### src/rtl/up_down_counter_n_bit.sv
// Parametrised up/down counter with wrap or saturate mode, clock-enable prescaler,
// synchronous clear/load and terminal-count / wrap / saturation status.
module up_down_counter_n_bit #(
    parameter int unsigned WIDTH     = 8,
    parameter int unsigned MOD_VALUE = 2 ** WIDTH,
    parameter int unsigned SATURATE  = 0,
    parameter int unsigned PRESCALE  = 1
) (
    input  logic             Clk_In,
    input  logic             Resetb_In,
    input  logic             Start_Stopb_In,
    input  logic             Up_Downb_In,
    input  logic             Clear_In,
    input  logic             Load_In,
    input  logic [WIDTH-1:0] Load_Value_In,
    output logic [WIDTH-1:0] Count_Out,
    output logic             Max_Out,
    output logic             Min_Out,
    output logic             Wrap_Out,
    output logic             Sat_Out
);

    // A one-bit prescaler is kept even for PRESCALE=1; it then never leaves zero.
    localparam int unsigned     PsW    = (PRESCALE > 1) ? $clog2(PRESCALE) : 1;
    localparam logic [WIDTH-1:0] MaxVal = WIDTH'(MOD_VALUE - 1);
    localparam logic [PsW-1:0]   PsLast = PsW'(PRESCALE - 1);

    logic [WIDTH-1:0] count_q, count_d;
    logic [PsW-1:0]   ps_q, ps_d;
    logic             wrap_q, wrap_d;
    logic             sat_q, sat_d;
    logic             tick;

    always_comb begin
        count_d = count_q;
        ps_d    = ps_q;
        wrap_d  = 1'b0;
        sat_d   = sat_q;
        tick    = 1'b0;

        if (Clear_In) begin
            count_d = '0;
            ps_d    = '0;
            sat_d   = 1'b0;
        end else if (Load_In) begin
            count_d = (Load_Value_In > MaxVal) ? MaxVal : Load_Value_In;
            ps_d    = '0;
            sat_d   = 1'b0;
        end else if (Start_Stopb_In) begin
            if (ps_q == PsLast) begin
                ps_d = '0;
                tick = 1'b1;
            end else begin
                ps_d = ps_q + 1'b1;
            end

            // Sat stays sticky only while ticks keep getting blocked at a limit.
            if (tick) begin
                sat_d = 1'b0;
                if (Up_Downb_In) begin
                    if (count_q != MaxVal) begin
                        count_d = count_q + 1'b1;
                    end else if (SATURATE != 0) begin
                        sat_d = 1'b1;
                    end else begin
                        count_d = '0;
                        wrap_d  = 1'b1;
                    end
                end else begin
                    if (count_q != '0) begin
                        count_d = count_q - 1'b1;
                    end else if (SATURATE != 0) begin
                        sat_d = 1'b1;
                    end else begin
                        count_d = MaxVal;
                        wrap_d  = 1'b1;
                    end
                end
            end
        end
    end

    always_ff @(posedge Clk_In or negedge Resetb_In) begin
        if (!Resetb_In) begin
            count_q <= '0;
            ps_q    <= '0;
            wrap_q  <= 1'b0;
            sat_q   <= 1'b0;
        end else begin
            count_q <= count_d;
            ps_q    <= ps_d;
            wrap_q  <= wrap_d;
            sat_q   <= sat_d;
        end
    end

    assign Count_Out = count_q;
    assign Max_Out   = (count_q == MaxVal);
    assign Min_Out   = (count_q == '0);
    assign Wrap_Out  = wrap_q;
    assign Sat_Out   = sat_q;

endmodule

### config.mk
export PLATFORM = ihp-sg13g2
export DESIGN_NAME = up_down_counter_n_bit
export DESIGN_NICKNAME = d
export VERILOG_FILES = /design/src/rtl/up_down_counter_n_bit.sv
export SDC_FILE = /design/constraint.sdc
export NUM_CORES = 1
export LEC_CHECK = 0
export BUFFER_PORTS_ARGS = -buffer_cell sg13g2_buf_1
export CAP_MARGIN = 20
export CELL_PAD_IN_SITES_DETAIL_PLACEMENT = 0
export CELL_PAD_IN_SITES_GLOBAL_PLACEMENT = 1
export CORE_AREA = 17 17 80 83
export CTS_CLUSTER_SIZE = 4
export DETAILED_ROUTE_END_ITERATION = 16
export DIE_AREA = 0 0 97 100
export PLACE_DENSITY_LB_ADDON = 0.1
export RECOVER_POWER = 25
export SLEW_MARGIN = 0
export SYNTH_ARGS = -nofsm -noshare
export SYNTH_HDL_FRONTEND = slang
export SYNTH_SLANG_ARGS = --single-unit
export TNS_END_PERCENT = 1
### constraint.sdc
create_clock -name Clk_In -period 1.6 [get_ports Clk_In]
set_input_delay 0 -clock Clk_In [delete_from_list [all_inputs] [get_ports Clk_In]]
set_output_delay 0 -clock Clk_In [all_outputs]
set_load 0.005 [all_outputs]
==> results of run 1 <==
## power by group
part	internal, mW	total (mW)	switching, mW
Combinational	0.0468	0.102	0.0553
Sequential	0.321	0.334	0.0126
Clock	0.0393	0.0919	0.0525
Total	0.407	0.528	0.120
## metrics by stage
stage	setup WS (ns)	instance area, µm²	cells
2_1_floorplan	0.657	1320	87
3_5_place_dp	0.515	1450	115
6_report	0.478	1500	120
4_1_cts	0.481	1490	119
3_3_place_gp	0.527	1450	115
5_1_grt	0.403	1500	120
## sequential cells by signal, summed over array words and instances, names as in the netlist
signal	flops
Count_Out	8
Wrap_Out	1
## path summary, 6_finish.rpt
| kind | slack, ns | cells after the start | to | from |
|---|---|---|---|---|
| worst max-delay path | 0.48 | 6 | Wrap_Out | Count_Out[0] |
| min in group asynchronous | 0.08 | 1 | Wrap_Out | Resetb_In |
| max in group asynchronous | 1.24 | 2 | Count_Out[6] | Resetb_In |
| worst min register to register | 0.40 | 2 | Count_Out[7] | Count_Out[7] |
| worst min-delay path | 0.01 | 2 | Count_Out[3] | Load_Value_In[3] |
| worst max register to register | 0.48 | 6 | Wrap_Out | Count_Out[0] |
## routing by layer
layer	vias up	track usage, %	share of wire, %
Metal5	-	0	0
Metal4	0	0	0.035
Metal3	2	6.99	46
Metal2	311	10.9	54
Metal1	391	-	-
## area by class of cell
type / count / share of cell area, %
Clock buffer: 3 / 1.81
Clock inverter: 1 / 0.362
Inverter: 4 / 1.45
Multi-Input combinational cell: 67 / 49.0
Sequential cell: 9 / 29.3
Tie cell: 1 / 0.483
Timing Repair Buffer: 35 / 17.5
## Yosys cell counts
cell      n  area, µm²
a21o_1    1       12.7
a21oi_1   6       54.4
a221oi_1  1       14.5
a22oi_1   5       54.2
and2_1    3       27.2
and3_1    3       38.1
and4_1    3       43.5
and4_2    2       32.7
buf_1     1       7.26
buf_2     1       9.07
buf_8     4       94.3
dfrbpq_1  9        441
inv_1     4       21.8
mux2_1    2       36.3
nand2_1   3       21.8
nand2b_1  3       27.2
nand3_1   5       45.4
nand4_1   1       10.9
nor2_1    6       43.5
nor2b_1   2       18.1
nor3_1    2       18.1
nor4_1    5       54.4
nor4_2    1       21.8
o21ai_1   4       36.3
or2_2     1       10.9
or3_1     1       12.7
or4_1     2       29.0
tielo     1       7.26
xnor2_1   3       43.5
xor2_1    2       29.0
## cell families after synthesis
group,count (synthesis),synth area share [%]
multiplexers,2,2.76
buffers and inverters,10,10.1
flip-flops,9,33.5
AND/OR/NAND/NOR,43,34.6
AO/OA/AOI/OAI,17,13.1
other,1,0.551
XOR/XNOR,5,5.51
## worst max-delay path: cells and delay by family, from the launching register on
| family | cells | cell delay [ns] |
|---|---|---|
| buffers and inverters | 2 | 0.30 |
| DFF | 1 | 0.25 |
| muxes | 1 | 0.10 |
| and+or+nand+nor | 3 | 0.35 |
## repair_timing
action / CTS / global route
hold buffers: 0 / 1
endpoints found under the hold margin: 0 / 1
endpoints found under the setup margin: 0 / 0
==> results.cfg, run 1 <==
[layout]
fill_cells = 262
drive_gt1_share_pct = 5.83
final_cell_mix = buf_1 (34), dfrbpq_1 (9), nor2_1 (6), a21oi_1 (6)
areaGrowthSynthToFinish_pct = 14.0
post-route-util_pct = 39.8
multi_input_area_um2 = 737
diodes = 0
nets = 135
register_area_um2 = 441
mostFrequentLayoutCell = buf_1

[routing]
first_iter_violations = 22
drcViolationCount = 0
ant_nets = 0
avgViaCountPerCell = 5.87
wl_per_cell_um = 24.0
wl_metal4_um = 1
dr.pass1.iters = 4
dr_total_vias = 704
wl_metal2_mm = 1.55
drt_wl_total_mm = 2.88
wl_metal3_mm = 1.33

[setup_path]
worstPathCellList = buf_1 -> buf_1 -> and4_1 -> and2_1 -> mux2_1 -> and3_1
slowest_delay_ns = 0.25
cpMostUsedCell = buf_1
path_class = flip-flop to flip-flop
crit_path_end_kind = flip-flop
worst-path-max-fanout = 8
required_ns = 1.64
critPathLaunchType = flip-flop
arrival_ns = 1.16
worst_path_max_delay_cell = dfrbpq_1

[floorplan]
start_util_pct = 34.9
die-area_um2 = 9700
fp.dieH_um = 100
tap_cells = 0
io_pins = 26
core_um2 = 3770
die_w_um = 97
row_count = 16

[yosys]
seq_area_frac_synth_pct = 33.5
ys_seq_elements = 9
ys_types = 30
mappedNetlistArea_um2 = 1320
synth_warnings = 1
syn_area_per_cell_um2 = 15.1
syn_nets = 101
synth_cells = 87

[timing]
hold_ws_ns = 0.0136
max_freq_ghz = 0.892
hold_violations = 0
worstMarginPinSlew_ns = 0.213
fanout_violations = 0
rsz0062_at_grt = false
period_minus_slack_ns = 1.12
fin_tns_setup_ns = 0
skew_ns = 0.00521
slew_violations = 0
period_share_pct = 70.1
relSlewSlack_pct = 91.5
setup_viol = 0

[grt]
grt_max_degree = 9
antenna_found_initial = 0
grt_overflow = 0
groute.usage.overall_pct = 4.33
grt_pass1_vias = 719
grt_pass1_wl_mm = 4.44

[placed_design]
dpl.hpwl_mm = 2.38
port_buffers = 24
gp_congestion = 0.478

[clocking]
clk_pin_slew_ns = 0.06
htree_levels = 1
cts_tree = done
clock_sinks = 9
cts_resized = 0
clock_path_buffers = 2
cts_buffers = 3
worstSkewPairLatency_ns = 0.16
postCtsSetupBuffers = 0
cts-root-buf = buf_2

[power_and_ir_drop]
p_leak_nw = 143
power_density_nw_per_um2 = 351
ir_worst_vdd_mv = 3.39
p_total_mw = 0.528

[outcome]
status = complete, no violations

[worst_hold_path]
holdCritPathClass = input pin to flip-flop

[run]
drv_cap = 0
Note: power is estimated with default switching activity, not from simulation.
==> inputs of run 2 (changes only) <==
==> constraint.sdc (replaced) <==
create_clock -name Clk_In -period 1.09 [get_ports Clk_In]
set_input_delay 0 -clock Clk_In [delete_from_list [all_inputs] [get_ports Clk_In]]
set_output_delay 0 -clock Clk_In [all_outputs]
set_load 0.005 [all_outputs]
==> results.cfg, run 2 (synthesis gave the netlist of run 1 again) <==
[outcome]
status = complete, no violations

[setup_path]
slowest_delay_ns = 0.23
crit_path_end_kind = flip-flop
arrival_ns = 1.03
required_ns = 1.12
path_class = flip-flop to flip-flop
worst-path-max-fanout = 6
critPathLaunchType = flip-flop
worst_path_max_delay_cell = dfrbpq_2
worstPathCellList = buf_2 -> and4_2 -> a22oi_1 -> o21ai_1 -> and4_1

[grt]
grt_pass1_wl_mm = 4.40
grt_use_metal4_pct = 0
metal3_usage_pct = 7.22
grt_overflow = 0
grt_pass1_vias = 776
grt_use_metal2_pct = 10.1
groute.usage.overall_pct = 4.22
antenna_found_initial = 0
grt_max_degree = 9
grt_busiest_layer = Metal2

[clocking]
worstSkewPairLatency_ns = 0.16
cts-root-buf = buf_2
clk_pin_slew_ns = 0.06
clock_path_buffers = 2
cts_buffers = 3
cts_tree = done
htree_levels = 1
postCtsSetupBuffers = 0
clock_sinks = 9

[placed_design]
dpl_cell_area_um2 = 1460
port_buffers = 24
dpl.hpwl_mm = 2.33
gp_congestion = 0.477
dp_cells = 116

[layout]
post-route-util_pct = 40.5
nets = 136
drive_gt1_share_pct = 10.7
largest_register_ffs = 8
mostFrequentLayoutCell = buf_1
final_cells = 121
final_cell_mix = buf_1 (33), dfrbpq_1 (6), nor2_1 (6), a21oi_1 (6)
areaGrowthSynthToFinish_pct = 16.1
diodes = 0
final_area_um2 = 1530

[timing]
worstMarginPinSlew_ns = 0.181
period_share_pct = 91.5
rsz0062_at_grt = false
relSlewSlack_pct = 92.8
slew_violations = 0
fin_tns_setup_ns = 0
fanout_violations = 0
period_minus_slack_ns = 0.997
max_freq_ghz = 1.00
skew_ns = 0.00767
hold_violations = 0
setup_viol = 0

[worst_hold_path]
holdCritPathClass = input pin to flip-flop

[routing]
wl_metal2_mm = 1.44
wl_metal4_um = 47
dr.pass1.iters = 4
ant_nets = 0
dr_total_vias = 727
drcViolationCount = 0
drt_wl_total_mm = 2.83
wl_per_cell_um = 23.4
avgViaCountPerCell = 6.01
wl_metal3_mm = 1.34
first_iter_violations = 21

[floorplan]
io_pins = 26
die-area_um2 = 9700
fp.dieH_um = 100
start_util_pct = 34.9
core_um2 = 3770
row_count = 16
die_w_um = 97
tap_cells = 0

[power_and_ir_drop]
p_total_mw = 0.772
ir_worst_vdd_mv = 2.33
p_leak_nw = 145
power_density_nw_per_um2 = 505

[run]
drv_cap = 0
-- run 2: cell types whose count changed in the layout (fill, tap and decap cells not counted), sizes merged --
cell  delta
buf      +1
-- run 2: stage by stage --
stage          hold WS (ns)  setup slack [ns]
2_1_floorplan        0.0527             0.147
5_1_grt              0.0188            0.0167
6_report             0.0212            0.0926
3_5_place_dp          0.176            0.0495
3_3_place_gp          0.182            0.0473
4_1_cts             0.00490            0.0184
-- run 2: repair_timing --
item                                    4_1_cts  5_1_grt
hold buffers                                  0        1
endpoints found under the setup margin        0        2
hold endpoints to repair                      0        1
gates resized for setup                       0        5
-- run 2: report_power, final --
group,switching (mW),internal [mW],total [mW]
sequential,0.0261,0.475,0.501
combinational,0.0744,0.0712,0.146
clock,0.0677,0.0573,0.125
total,0.168,0.604,0.772
-- run 2: layout make-up --
class                      instances  area, µm²
tie                                1       7.26
multi-input combinational         67        748
fill                             248       2240
inverter                           4       21.8
clock buffer                       3       27.2
timing repair buffer              36        274
sequential                         9        446
clock inverter                     1       5.44
-- run 2: per-layer routing --
| metal | vias to the layer above | part of all wire, % |
|---|---|---|
| Metal1 | 393 | - |
| Metal2 | 326 | 51 |
| Metal3 | 8 | 47 |
| Metal4 | 0 | 1.7 |
| Metal5 | - | 0 |
-- run 2: path summary, 6_finish.rpt --
path / start / endpoint / slack [ns] / cells past startpoint
worst min register to register: Count_Out[7] / Count_Out[7] / 0.38 / 2
worst min-delay path: Load_Value_In[3] / Count_Out[3] / 0.02 / 2
worst max-delay path: Count_Out[1] / Count_Out[5] / 0.09 / 5
worst max register to register: Count_Out[1] / Count_Out[5] / 0.09 / 5
min in group asynchronous: Resetb_In / Count_Out[5] / 0.08 / 1
max in group asynchronous: Resetb_In / Count_Out[6] / 0.76 / 2
-- run 2: worst max-delay path, delay by kind of cell, from the launching register on --
kind            cells  cell delay, ns
compound gates      2            0.18
buf+inv             1            0.11
flops               1            0.23
simple gates        2            0.35
==> inputs of run 3 (changes only) <==
--- a/config.mk
+++ b/config.mk
@@ -15,6 +15,7 @@
 export DIE_AREA = 0 0 97 100
 export PLACE_DENSITY_LB_ADDON = 0.1
 export RECOVER_POWER = 25
+export SETUP_SLACK_MARGIN = 0.5
 export SLEW_MARGIN = 0
 export SYNTH_ARGS = -nofsm -noshare
 export SYNTH_HDL_FRONTEND = slang
==> results.cfg, run 3 (synthesis gave the netlist of run 1 again) <==
[timing]
period_share_pct = 87.4
period_minus_slack_ns = 0.952
setup_viol = 0
hold_violations = 0
worstMarginPinSlew_ns = 0.199
fin_ws_ns = 0.138
fanout_violations = 0
rsz0062_at_grt = true
skew_ns = 0.00281
relSlewSlack_pct = 92.1
slew_violations = 0
fin_tns_setup_ns = 0
max_freq_ghz = 1.05

[clocking]
clock_path_buffers = 2
cts_buffers = 3
clock_sinks = 9
worstSkewPairLatency_ns = 0.16
cts-root-buf = buf_2
htree_levels = 1
clk_pin_slew_ns = 0.06
cts_tree = done

[floorplan]
die_w_um = 97
start_util_pct = 34.9
core_um2 = 3770
fp.dieH_um = 100
tap_cells = 0
io_pins = 26
row_count = 16
die-area_um2 = 9700

[layout]
final_cell_mix = buf_1 (35), nor2_1 (6), a21oi_1 (6)
drive_gt1_share_pct = 12.3
diodes = 0
mostFrequentLayoutCell = buf_1
post-route-util_pct = 41.2
largest_register_ffs = 8
nets = 137
areaGrowthSynthToFinish_pct = 18.0

[power_and_ir_drop]
power_density_nw_per_um2 = 503
p_total_mw = 0.783
ir_worst_vdd_mv = 4.86
p_leak_nw = 141

[worst_hold_path]
holdCritPathClass = input pin to flip-flop
min_path_cells = 3
whs_endpoint = Count_Out[0]
hp-start = Load_Value_In[0]

[setup_path]
required_ns = 1.13
reg2regPathDepth = 4
r2r-start = Count_Out[1]
worst-path-max-fanout = 8
arrival_ns = 0.99
path_class = flip-flop to flip-flop
worstPathCellList = or4_1 -> a221oi_1 -> xnor2_1 -> a21oi_1
worst_path_max_delay_cell = dfrbpq_2
ff2ff_setup_slack_ns = 0.14
critPathLaunchType = flip-flop
r2r-end = Count_Out[4]
slowest_delay_ns = 0.23
crit_path_end_kind = flip-flop

[routing]
wl_per_cell_um = 23.4
dr_total_vias = 717
avgViaCountPerCell = 5.88
drcViolationCount = 0
ant_nets = 0
dr.pass1.iters = 4
drt_wl_total_mm = 2.86
first_iter_violations = 28

[placed_design]
port_buffers = 24
place_ws_ns = 0.103
dpl.hpwl_mm = 2.32
gp_congestion = 0.478

[grt]
antenna_found_initial = 0
grt_max_degree = 9
grt_pass1_vias = 797
grt_pass1_wl_mm = 4.62
groute.usage.overall_pct = 4.41
grt_overflow = 0

[outcome]
status = complete, no violations

[run]
drv_cap = 0
run 3: changes by cell type in the layout (fill, tap and decap cells not counted), sizes merged:
| cell | before | now |
|---|---|---|
| buf | 38 | 40 |
| dlygate4sd3 | 1 | 0 |
run 3: area by class of cell:
cell class / count / area, µm²
Clock buffer: 3 / 27.2
Timing Repair Buffer: 37 / 287
Multi-Input combinational cell: 67 / 758
Tie cell: 1 / 7.26
Fill cell: 262 / 2220
Sequential cell: 9 / 448
Inverter: 4 / 21.8
Clock inverter: 1 / 5.44
run 3: metrics by stage:
step,cell area (µm²),std cells,hold WS (ns)
after floorplan,1320,87,0.0527
after global placement,1460,116,0.187
after detailed placement,1460,116,0.185
after CTS,1520,121,0.0146
after global routing,1550,122,0.0121
final,1550,122,0.0148
run 3: worst max path at each step:
stage / from / end / slack (ns) / cells past startpoint
after floorplan: Count_Out[2] / Count_Out[3] / 0.15 / 5
after global placement: Count_Out[2] / Count_Out[4] / 0.11 / 5
after detailed placement: Count_Out[2] / Count_Out[4] / 0.10 / 5
after CTS: Count_Out[2] / Count_Out[5] / 0.13 / 4
after global routing: Count_Out[1] / Count_Out[4] / 0.08 / 4
final: Count_Out[1] / Count_Out[4] / 0.14 / 4
run 3: worst max-delay path, delay by kind of cell, from the launching register on:
| kind | cells | cell delay (ns) |
|---|---|---|
| XOR/XNOR | 1 | 0.13 |
| flip-flops | 1 | 0.23 |
| AO/OA/AOI/OAI | 2 | 0.25 |
| AND/OR/NAND/NOR | 1 | 0.23 |
run 3: where the power goes:
| group | switching (mW) | internal [mW] |
|---|---|---|
| clock network | 0.0708 | 0.0574 |
| logic | 0.0741 | 0.0764 |
| registers | 0.0279 | 0.476 |
| total | 0.173 | 0.610 |
run 3: repair_timing:
item	in CTS	in global routing
setup buffers	1	1
setup endpoints to repair	15	16
hold buffers	0	0
resized for setup	5	3
pin swaps	5	4
run 3: layer usage:
layer	vias to the layer above	wire, µm	GRT usage, %	share of wire, %
Metal1	395	-	-	-
Metal4	0	18	0	0.63
Metal5	-	0	0	0
Metal2	310	1530	10.8	53
Metal3	12	1310	7.37	46
